<file path="config.mk">
export PLATFORM = asap7
export DESIGN_NAME = gpout_ctrl_flat
export DESIGN_NICKNAME = d
export VERILOG_FILES = /design/src/rtl/gpout_pkg.sv /design/src/rtl/gpout_if.sv /design/src/rtl/gpout_pulse.sv /design/src/rtl/gpout_ctrl.sv /design/src/flat_wrapper.sv
export SDC_FILE = /design/constraint.sdc
export NUM_CORES = 1
export LEC_CHECK = 0
export ABC_AREA = 1
export BUFFER_PORTS_ARGS = -buffer_cell BUFx4_ASAP7_75t_R
export CORE_ASPECT_RATIO = 0.75
export CORE_MARGIN = 1
export CORE_UTILIZATION = 30
export CORNER = TC
export CTS_CLUSTER_DIAMETER = 30
export DETAILED_ROUTE_END_ITERATION = 10
export SLEW_MARGIN = 5
export SYNTH_ARGS = -nofsm -noshare
export SYNTH_HDL_FRONTEND = slang
export SYNTH_SLANG_ARGS = --single-unit
</file>
<file path="constraint.sdc">
# times in ps, capacitances in fF
create_clock -name clk -period 310 [get_ports clk]
set_input_delay 62 -clock clk [delete_from_list [all_inputs] [get_ports clk]]
set_output_delay 62 -clock clk [all_outputs]
set_load 5 [all_outputs]
</file>
<file path="src/rtl/gpout_pkg.sv">
// Shared constants, command encodings and mask helpers for the general-purpose
// output controller.
package gpout_pkg;

    localparam int GPOUT_W     = 32;
    localparam int PULSE_LEN_W = 16;
    localparam int PULSE_BIT_W = 5;

    typedef enum logic [1:0] {
        CMD_WRITE  = 2'b00,
        CMD_SET    = 2'b01,
        CMD_CLEAR  = 2'b10,
        CMD_TOGGLE = 2'b11
    } cmd_e;

    function automatic logic [GPOUT_W-1:0] onehot(input logic [PULSE_BIT_W-1:0] idx);
        logic [GPOUT_W-1:0] m;
        m      = {GPOUT_W{1'b0}};
        m[idx] = 1'b1;
        return m;
    endfunction

    function automatic logic [GPOUT_W-1:0] apply_cmd(input logic [GPOUT_W-1:0] cur,
                                                     input logic [1:0]         cmd,
                                                     input logic [GPOUT_W-1:0] data);
        logic [GPOUT_W-1:0] r;
        case (cmd)
            CMD_WRITE:  r = data;
            CMD_SET:    r = cur | data;
            CMD_CLEAR:  r = cur & ~data;
            CMD_TOGGLE: r = cur ^ data;
            default:    r = cur;
        endcase
        return r;
    endfunction

endpackage

</file>
<file path="src/rtl/gpout_if.sv">
// Bus bundle between the two command requesters / pulse source (master) and
// the output controller (slave).
interface gpout_if;
    import gpout_pkg::*;

    logic                   req_a;
    logic [1:0]             cmd_a;
    logic [GPOUT_W-1:0]     data_a;
    logic                   ack_a;
    logic                   req_b;
    logic [1:0]             cmd_b;
    logic [GPOUT_W-1:0]     data_b;
    logic                   ack_b;
    logic                   pulse_start;
    logic [PULSE_BIT_W-1:0] pulse_bit;
    logic [PULSE_LEN_W-1:0] pulse_len;
    logic                   pulse_busy;
    logic [GPOUT_W-1:0]     gpout;

    modport master (
        output req_a, cmd_a, data_a, req_b, cmd_b, data_b,
               pulse_start, pulse_bit, pulse_len,
        input  ack_a, ack_b, pulse_busy, gpout
    );

    modport slave (
        input  req_a, cmd_a, data_a, req_b, cmd_b, data_b,
               pulse_start, pulse_bit, pulse_len,
        output ack_a, ack_b, pulse_busy, gpout
    );

endinterface

</file>
<file path="src/rtl/gpout_pulse.sv">
// Two-state pulse engine: inverts one latched output bit for a programmed
// number of cycles; exports the next-cycle overlay so the parent can register gpout.
module gpout_pulse
    import gpout_pkg::*;
(
    input  logic                   clk,
    input  logic                   rst_n,
    input  logic                   start_i,
    input  logic [PULSE_BIT_W-1:0] bit_i,
    input  logic [PULSE_LEN_W-1:0] len_i,
    output logic                   busy_o,
    output logic [GPOUT_W-1:0]     overlay_nxt_o
);

    localparam logic [0:0] ST_IDLE  = 1'b0;
    localparam logic [0:0] ST_PULSE = 1'b1;

    logic [0:0]             state_q, state_d;
    logic [PULSE_LEN_W-1:0] cnt_q,   cnt_d;
    logic [PULSE_BIT_W-1:0] bit_q,   bit_d;

    // Next-state logic; starts while busy are dropped, not queued.
    always_comb begin
        state_d = state_q;
        cnt_d   = cnt_q;
        bit_d   = bit_q;
        case (state_q)
            ST_IDLE: begin
                if (start_i && (len_i != {PULSE_LEN_W{1'b0}})) begin
                    state_d = ST_PULSE;
                    cnt_d   = len_i;
                    bit_d   = bit_i;
                end else begin
                    state_d = ST_IDLE;
                end
            end
            ST_PULSE: begin
                if (cnt_q <= {{(PULSE_LEN_W-1){1'b0}}, 1'b1}) begin
                    state_d = ST_IDLE;
                    cnt_d   = {PULSE_LEN_W{1'b0}};
                end else begin
                    cnt_d   = cnt_q - {{(PULSE_LEN_W-1){1'b0}}, 1'b1};
                end
            end
            default: begin
                state_d = ST_IDLE;
                cnt_d   = {PULSE_LEN_W{1'b0}};
            end
        endcase
        overlay_nxt_o = (state_d == ST_PULSE) ? onehot(bit_d) : {GPOUT_W{1'b0}};
    end

    // State, counter and latched bit registers.
    always_ff @(posedge clk) begin
        if (!rst_n) begin
            state_q <= ST_IDLE;
            cnt_q   <= {PULSE_LEN_W{1'b0}};
            bit_q   <= {PULSE_BIT_W{1'b0}};
        end else begin
            state_q <= state_d;
            cnt_q   <= cnt_d;
            bit_q   <= bit_d;
        end
    end

    assign busy_o = (state_q == ST_PULSE);

endmodule

</file>
<file path="src/rtl/gpout_ctrl.sv">
// General-purpose output controller: round-robin arbitration of two command
// requesters onto out_reg, with a single-bit timed inversion overlaid on gpout.
module gpout_ctrl
    import gpout_pkg::*;
(
    input  logic    clk,
    input  logic    rst_n,
    gpout_if.slave  bus
);

    logic [GPOUT_W-1:0] out_reg_q, out_reg_d;
    logic [GPOUT_W-1:0] gpout_q,   gpout_d;
    logic               ack_a_q,   ack_a_d;
    logic               ack_b_q,   ack_b_d;
    logic               last_b_q,  last_b_d;
    logic               elig_a, elig_b, grant_a, grant_b;
    logic               pulse_busy;
    logic [GPOUT_W-1:0] overlay_nxt;

    gpout_pulse u_pulse (
        .clk           (clk),
        .rst_n         (rst_n),
        .start_i       (bus.pulse_start),
        .bit_i         (bus.pulse_bit),
        .len_i         (bus.pulse_len),
        .busy_o        (pulse_busy),
        .overlay_nxt_o (overlay_nxt)
    );

    // Arbitration and command application; an acked requester sits out one edge.
    always_comb begin
        elig_a    = bus.req_a & ~ack_a_q;
        elig_b    = bus.req_b & ~ack_b_q;
        grant_a   = elig_a & (~elig_b | last_b_q);
        grant_b   = elig_b & ~grant_a;
        out_reg_d = out_reg_q;
        last_b_d  = last_b_q;
        if (grant_a) begin
            out_reg_d = apply_cmd(out_reg_q, bus.cmd_a, bus.data_a);
            last_b_d  = 1'b0;
        end else if (grant_b) begin
            out_reg_d = apply_cmd(out_reg_q, bus.cmd_b, bus.data_b);
            last_b_d  = 1'b1;
        end else begin
            last_b_d  = last_b_q;
        end
        ack_a_d = grant_a;
        ack_b_d = grant_b;
        gpout_d = out_reg_d ^ overlay_nxt;
    end

    // Output word, acks and round-robin pointer.
    always_ff @(posedge clk) begin
        if (!rst_n) begin
            out_reg_q <= {GPOUT_W{1'b0}};
            gpout_q   <= {GPOUT_W{1'b0}};
            ack_a_q   <= 1'b0;
            ack_b_q   <= 1'b0;
            last_b_q  <= 1'b1;
        end else begin
            out_reg_q <= out_reg_d;
            gpout_q   <= gpout_d;
            ack_a_q   <= ack_a_d;
            ack_b_q   <= ack_b_d;
            last_b_q  <= last_b_d;
        end
    end

    assign bus.ack_a      = ack_a_q;
    assign bus.ack_b      = ack_b_q;
    assign bus.pulse_busy = pulse_busy;
    assign bus.gpout      = gpout_q;

endmodule

</file>
<file path="src/flat_wrapper.sv">
// flat-port wrapper written by rule: the top's interface ports become plain ports
module gpout_ctrl_flat import gpout_pkg::*;
  (clk, rst_n, bus_req_a, bus_cmd_a, bus_data_a, bus_req_b, bus_cmd_b, bus_data_b, bus_pulse_start, bus_pulse_bit, bus_pulse_len, bus_ack_a, bus_ack_b, bus_pulse_busy, bus_gpout);
  gpout_if bus_i ();
  input  logic clk;
  input  logic rst_n;
  input wire logic [$bits(bus_i.req_a)-1:0] bus_req_a;
  input wire logic [$bits(bus_i.cmd_a)-1:0] bus_cmd_a;
  input wire logic [$bits(bus_i.data_a)-1:0] bus_data_a;
  input wire logic [$bits(bus_i.req_b)-1:0] bus_req_b;
  input wire logic [$bits(bus_i.cmd_b)-1:0] bus_cmd_b;
  input wire logic [$bits(bus_i.data_b)-1:0] bus_data_b;
  input wire logic [$bits(bus_i.pulse_start)-1:0] bus_pulse_start;
  input wire logic [$bits(bus_i.pulse_bit)-1:0] bus_pulse_bit;
  input wire logic [$bits(bus_i.pulse_len)-1:0] bus_pulse_len;
  output wire logic [$bits(bus_i.ack_a)-1:0] bus_ack_a;
  output wire logic [$bits(bus_i.ack_b)-1:0] bus_ack_b;
  output wire logic [$bits(bus_i.pulse_busy)-1:0] bus_pulse_busy;
  output wire logic [$bits(bus_i.gpout)-1:0] bus_gpout;
  assign bus_i.req_a = bus_req_a;
  assign bus_i.cmd_a = bus_cmd_a;
  assign bus_i.data_a = bus_data_a;
  assign bus_i.req_b = bus_req_b;
  assign bus_i.cmd_b = bus_cmd_b;
  assign bus_i.data_b = bus_data_b;
  assign bus_i.pulse_start = bus_pulse_start;
  assign bus_i.pulse_bit = bus_pulse_bit;
  assign bus_i.pulse_len = bus_pulse_len;
  assign bus_ack_a = bus_i.ack_a;
  assign bus_ack_b = bus_i.ack_b;
  assign bus_pulse_busy = bus_i.pulse_busy;
  assign bus_gpout = bus_i.gpout;
  gpout_ctrl u_core (.clk(clk), .rst_n(rst_n), .bus(bus_i));
endmodule
</file>
==> impl_metrics.json, run 1 <==
{
  "cp.required_ps": 363,
  "p_leak_nw": 106.9,
  "routed_wl_um": 2547,
  "cts_buffers": 9,
  "critPathMaxFanout": 8,
  "synth_nets": 968,
  "end_kind": "flop",
  "fmax_mhz": 3333,
  "final.period_utilization": 0.9678,
  "grt_max_degree": 34,
  "drt_pass1_iterations": 4,
  "min_path_type": "input port to flop",
  "r2r_cells": 11,
  "num_rows": 58,
  "gp_congestion": 0.5426,
  "initial_core_util": 0.3046,
  "core-area_um2": 329.8,
  "die_y_um": 17.85,
  "nNetsFinal": 1154,
  "hold_depth": 2,
  "worst-setup-path-type": "flop to flop",
  "wl_m4_um": 206,
  "finalHoldViolations": 0,
  "numPortBuffers": 128,
  "clock-root-buffer": "BUFx4",
  "setup_viol": 0,
  "tns_ps": 0,
  "ys_ff_latch": 89,
  "syn_area_um2": 100.5,
  "holdWs_ps": 37.16,
  "yosysMostFrequentCell": "INVx1",
  "grt_pass1_wl_um": 3960,
  "cts_sinks": 89,
  "vias": 8304,
  "layout-drive-gt1-share": 0.3493,
  "overflow": 0,
  "place.detailed.hpwl_um": 2004,
  "viasPerCell": 7.031,
  "max_slew.worst_pin.slew_ps": 87.30,
  "synth-warning-count": 1,
  "syn_avg_cell_area_um2": 0.1150,
  "ys_seq_area_frac": 0.2583,
  "max_cap_viol_count": 0,
  "rsz0062_at_grt": "yes",
  "area_growth_syn_to_layout_pct": 25.64,
  "wl_m2_um": 1115,
  "power_density_mw_per_mm2": 9008,
  "arrival_ps": 353,
  "synth_top_area_share": 0.2583,
  "postCtsHoldBufs": 0,
  "ir_worst_vdd_v": 0.002618,
  "synth_top_flop_cell": "DFFHQNx1",
  "synth.area.top_cells": "DFFHQNx1 26%, AOI21x1 12%, AO21x1 9.7%",
  "cts_tree": "built",
  "yosysUniqueCellTypes": 24,
  "post-synth-top-area-cell": "DFFHQNx1",
  "status": "completed",
  "wire_per_inst_um": 2.157,
  "synth_common_cells": "129 x INVx1, 111 x AO21x1, 104 x AOI21x1",
  "startpoint_type": "flop",
  "antennaDiodeCount": 0,
  "grt_pass1_vias": 7521,
  "wl_m3_um": 1138,
  "clock_latency_ps": 69,
  "ant_nets": 0,
  "finClkSkew_ps": 5.609,
  "synthArstFlopShare": 0,
  "slew_viol_final": 0,
  "slew_headroom": 0.7272,
  "die_x_um": 23.13,
  "fin_crit_ps": 300.0,
  "io_pins": 129,
  "synthCells": 874,
  "die-area_um2": 412.8,
  "drc": 0,
  "clk_transition_reported_paths_ps": 32,
  "htreeDepth": 3,
  "clockBufferDepth": 2,
  "track_usage": 0.07517,
  "drtIter0Drc": 177
}
[metrics by stage]
step / setup WS (ps) / std cells / util / total power, mW / cell area [um2]
floorplan: 0.3009 / 874 / - / 0.7612 / 100.8
global placement: -35.62 / 1163 / 0.3737 / 0.9073 / 123.2
detailed placement: -39.60 / 1163 / 0.3737 / 0.9101 / 123.2
CTS: 4.188 / 1180 / 0.3818 / 1.142 / 125.9
global route: -3.926 / 1181 / 0.3828 / 1.178 / 126.2
finish: 9.974 / 1181 / 0.3828 / 1.137 / 126.2
[routing by layer]
layer	up-vias	GRT usage	share of wire
M6	0	0	0
M7	-	0	0
M3	421	0.1347	0.45
M4	87	0.02018	0.081
M5	0	0.01914	0.034
M1	3314	-	-
M2	4482	0.1945	0.44
[cell type report]
class,count,area (um2)
Clock inverter,6,1.225
Timing Repair Buffer,224,22.98
Tap cell,116,3.383
Sequential cell,89,25.97
Fill cell,1646,203.6
Inverter,129,5.774
Multi-Input combinational cell,607,65.55
Clock buffer,10,1.356
[final timing paths]
kind / start / to / slack, ps
max: u_core.u_pulse.cnt_q[2] / u_core.bus.gpout[26] / 10
min: rst_n / u_core.u_pulse.cnt_q[6] / 37
max reg2reg: u_core.u_pulse.cnt_q[2] / u_core.bus.gpout[26] / 10
min reg2reg: u_core.u_pulse.cnt_q[15] / u_core.u_pulse.cnt_q[15] / 64
[state kept, by name, summed over array words and instances (netlist names)]
register,count
u_core.bus.gpout,32
u_core.out_reg_q,32
u_core.u_pulse.cnt_q,16
u_core.u_pulse.bit_q,5
u_core.bus.ack_a,1
u_core.bus.ack_b,1
u_core.last_b_q,1
u_core.u_pulse.busy_o,1
[logic make-up after synthesis]
kind of cell	after synthesis	synth area share
AO/OA/AOI/OAI	354	0.3785
AND/OR/NAND/NOR	251	0.2664
buffers and inverters	178	0.09360
flip-flops	89	0.2583
XOR/XNOR	2	0.003193
[power by group]
part / switching [mW] / internal, mW
combinational: 0.268 / 0.217
clock: 0.142 / 0.0978
sequential: 0.0282 / 0.384
total: 0.438 / 0.699
[what timing repair did]
item / 4_1_cts / 5_1_grt
setup buffers: 1 / 1
gates resized for setup: 2 / 5
pin swaps: 1 / 11
endpoints found under the setup margin: 3 / 19
[layout by cell type (no fill, tap or decap), drive strengths merged]
master and instances:
NOR3 8, INV 132, BUF 234, DFFHQN 89, AO21 111, NOR2 73, OR2 31, CKINVDC 3
OR3 4, AOI21 104, NAND3 46, AND2 14, OA211 37, XNOR2 2, OAI21 77, AO221 3
NAND2 37, AOI221 2, OA21 20, AND3 38
[critical path, cell delays in order, from the launching register on]
cell and delay [ps]:
DFFHQNx1 61, NAND2x1 23, NOR2x1 15, AND2x2 22, AOI21x1 16, AOI21x1 19, INVx2 13, OAI21x1 21
BUFx3 27, NOR2x2 30, NAND3x1 17, AOI21x1 16
Note: power is estimated with default switching activity, not from simulation.
==> run 2: changes to the inputs <==
REMOVE_ABC_BUFFERS = 1   (was default)
SYNTH_HIERARCHICAL = 1   (was default)
SYNTH_MINIMUM_KEEP_SIZE = 0   (was default)
==> run 2 against run 1 <==
  * First-iteration DRC count fell by 44%
  * Cell area rose by 9.6%
  * Non-clock buffer count fell by 34
  * Via count rose by 1.6%
  * Count of clock-buffer cells in the layout rose by 2
  * Clock power rose by 32%
  * Global-route usage fell by 0.70 points
  * Largest power group unchanged
==> impl_metrics.json, run 2 <==
{
  "status": "completed",
  "min_path_type": "input port to flop",
  "ys_ff_latch": 89,
  "fin_crit_ps": 302.2,
  "drt_pass1_iterations": 3,
  "clock-root-buffer": "BUFx8",
  "initial_core_util": 0.3033,
  "final_util": 0.3562,
  "multi_input_area_um2": 78.88,
  "power_density_mw_per_mm2": 8920,
  "finClkSkew_ps": 3.881,
  "cp.required_ps": 353,
  "vias": 8435,
  "htreeDepth": 3,
  "routed_wl_um": 2658,
  "ys_seq_area_frac": 0.2202,
  "yosysUniqueCellTypes": 29,
  "fill_cells": 1862,
  "setup_viol": 0,
  "ir_worst_vdd_v": 0.002526,
  "place.detailed.hpwl_um": 2026,
  "rsz0062_at_grt": "yes",
  "postCtsHoldBufs": 0,
  "track_usage": 0.06819,
  "numPortBuffers": 128,
  "cts_buffers": 9,
  "viasPerCell": 6.611,
  "arrival_ps": 345,
  "final.setup.worst_slack_ps": 7.808,
  "wl_m4_um": 212,
  "syn_area_um2": 117.9,
  "die_x_um": 24.89,
  "die-area_um2": 476.9,
  "grt_pass1_wl_um": 4097,
  "clockBufferDepth": 2,
  "slew_viol_final": 0,
  "synth-warning-count": 34,
  "preCtsSetupSlack_ps": -56.66,
  "max_cap_viol_count": 0,
  "cp_slowest_stage_delay_ps": 43,
  "critPathMaxFanout": 12,
  "end_kind": "flop",
  "wl_m3_um": 1205,
  "synth.area.top_cells": "DFFHQNx1 22%, OAI21x1 17%, NAND2x1 10%",
  "max_slew.worst_pin.slew_ps": 272.3,
  "ant_nets": 0,
  "synthArstFlopShare": 0,
  "synth_top_flop_cell": "DFFHQNx1",
  "gp_congestion": 0.5403,
  "finalHoldViolations": 0,
  "synth_common_cells": "175 x OAI21x1, 154 x INVx1, 139 x NAND2x1",
  "nNetsFinal": 1239,
  "die_y_um": 19.17,
  "path_cells": "BUFx4 -> NOR2x1 -> NAND2x1 -> NOR2x1 -> AOI21x1 -> BUFx6f -> NAND3x1 -> NAND2x2 -> NAND3x1 -> NOR2x1 -> AND2x4 -> NOR2x2",
  "wire_per_inst_um": 2.083,
  "cpMostUsedCell": "NOR2x1",
  "clk_transition_reported_paths_ps": 19,
  "worst-setup-path-type": "input port to flop",
  "area_growth_syn_to_layout_pct": 17.43,
  "clock_latency_ps": 57,
  "grt_max_degree": 69,
  "post-synth-top-area-cell": "DFFHQNx1",
  "final.period_utilization": 0.9748,
  "slew_headroom": 0.1491,
  "synthCells": 1027,
  "startpoint_type": "input port",
  "final_area_um2": 138.4,
  "drc": 0,
  "cts_sinks": 89,
  "placed_cell_area_um2": 132.9,
  "grt_pass1_vias": 7879,
  "drtIter0Drc": 100,
  "seq_area_um2": 25.97,
  "num_rows": 63,
  "antennaDiodeCount": 0,
  "cts_tree": "built",
  "yosysMostFrequentCell": "OAI21x1",
  "syn_avg_cell_area_um2": 0.1148,
  "worst_path_max_delay_cell": "NAND3x1",
  "synth_top_area_share": 0.2202,
  "layout-drive-gt1-share": 0.3287,
  "overflow": 0,
  "p_leak_nw": 115.7,
  "fmax_mhz": 3309,
  "core-area_um2": 388.5,
  "final_cell_mix": "175 x OAI21x1, 153 x INVx1, 133 x NAND2x1",
  "io_pins": 129,
  "final_common_cell": "OAI21x1",
  "wl_m2_um": 1156
}
==> run 2: changes by cell type in the layout (fill, tap and decap cells not counted), sizes merged, moves of 24 or more <==
| cell | previous run | this run |
|---|---|---|
| BUF | 234 | 202 |
| AND2 | 14 | 107 |
| AND3 | 38 | 4 |
| NAND2 | 37 | 144 |
| INV | 132 | 158 |
| NOR3 | 8 | 34 |
| NAND3 | 46 | 18 |
| OR2 | 31 | 0 |
| AO21 | 111 | 15 |
| OA211 | 37 | 1 |
| NOR2 | 73 | 97 |
| OAI21 | 77 | 175 |
==> run 2: layout make-up <==
class / instances / share of cell area
clock buffers: 12 / 0.01854
clock inverters: 4 / 0.006110
inverters: 156 / 0.04962
multi-input cells: 699 / 0.5700
flip-flops and latches: 89 / 0.1876
well taps: 126 / 0.02655
repair buffers: 190 / 0.1416
==> run 2: final timing paths <==
check	depth (start not counted)	endpoint	slack (ps)	start
max	12	u_core/bus.gpout[27]	8	bus_pulse_len[14]
min	4	u_core/u_pulse/cnt_q[12]	50	bus_pulse_len[12]
max reg2reg	10	u_core/bus.gpout[27]	12	u_core/u_pulse/cnt_q[2]
min reg2reg	3	u_core/u_pulse/cnt_q[6]	67	u_core/u_pulse/cnt_q[6]
==> run 2: where the power goes <==
group / internal, mW / switching (mW) / total [mW]
Clock: 0.178 / 0.137 / 0.315
Combinational: 0.201 / 0.288 / 0.490
Sequential: 0.389 / 0.0410 / 0.430
Total: 0.768 / 0.467 / 1.23
==> run 2: kinds of logic after synthesis <==
family,synth area share
xor gates and xnor gates,0.009526
AOI/OAI and AO/OA,0.2828
buffers and inverters,0.1210
and+or+nand+nor,0.3664
DFF,0.2202
==> run 2: metal layers <==
layer,share of wire,GRT usage
M2,0.43,0.1648
M3,0.45,0.1289
M4,0.080,0.02297
M5,0.031,0.01554
M6,0,0
M7,0,0
==> run 2: repair_timing <==
item                                    CTS  global route
endpoints found under the setup margin    0            34
gates resized for setup                   0            17
setup buffers                             0             7
==> run 2: per-stage QoR <==
| stage | setup TNS, ps | std cells | hold slack, ps | power (mW) |
|---|---|---|---|---|
| global route | -1.512 | 1276 | 48.57 | 1.277 |
| CTS | 0 | 1269 | 48.23 | 1.229 |
| global placement | -1629 | 1253 | 66.39 | 0.9159 |
| floorplan | -9298 | 944 | 62.87 | 0.7785 |
| detailed placement | -1684 | 1253 | 67.08 | 0.9198 |
| finish | 0 | 1276 | 50.23 | 1.234 |
==> run 2: critical path: cells and delay by family <==
| kind | cells | cell delay, ps |
|---|---|---|
| and+or+nand+nor | 9 | 198 |
| buffers and inverters | 2 | 55 |
| AOI/OAI and AO/OA | 1 | 21 |
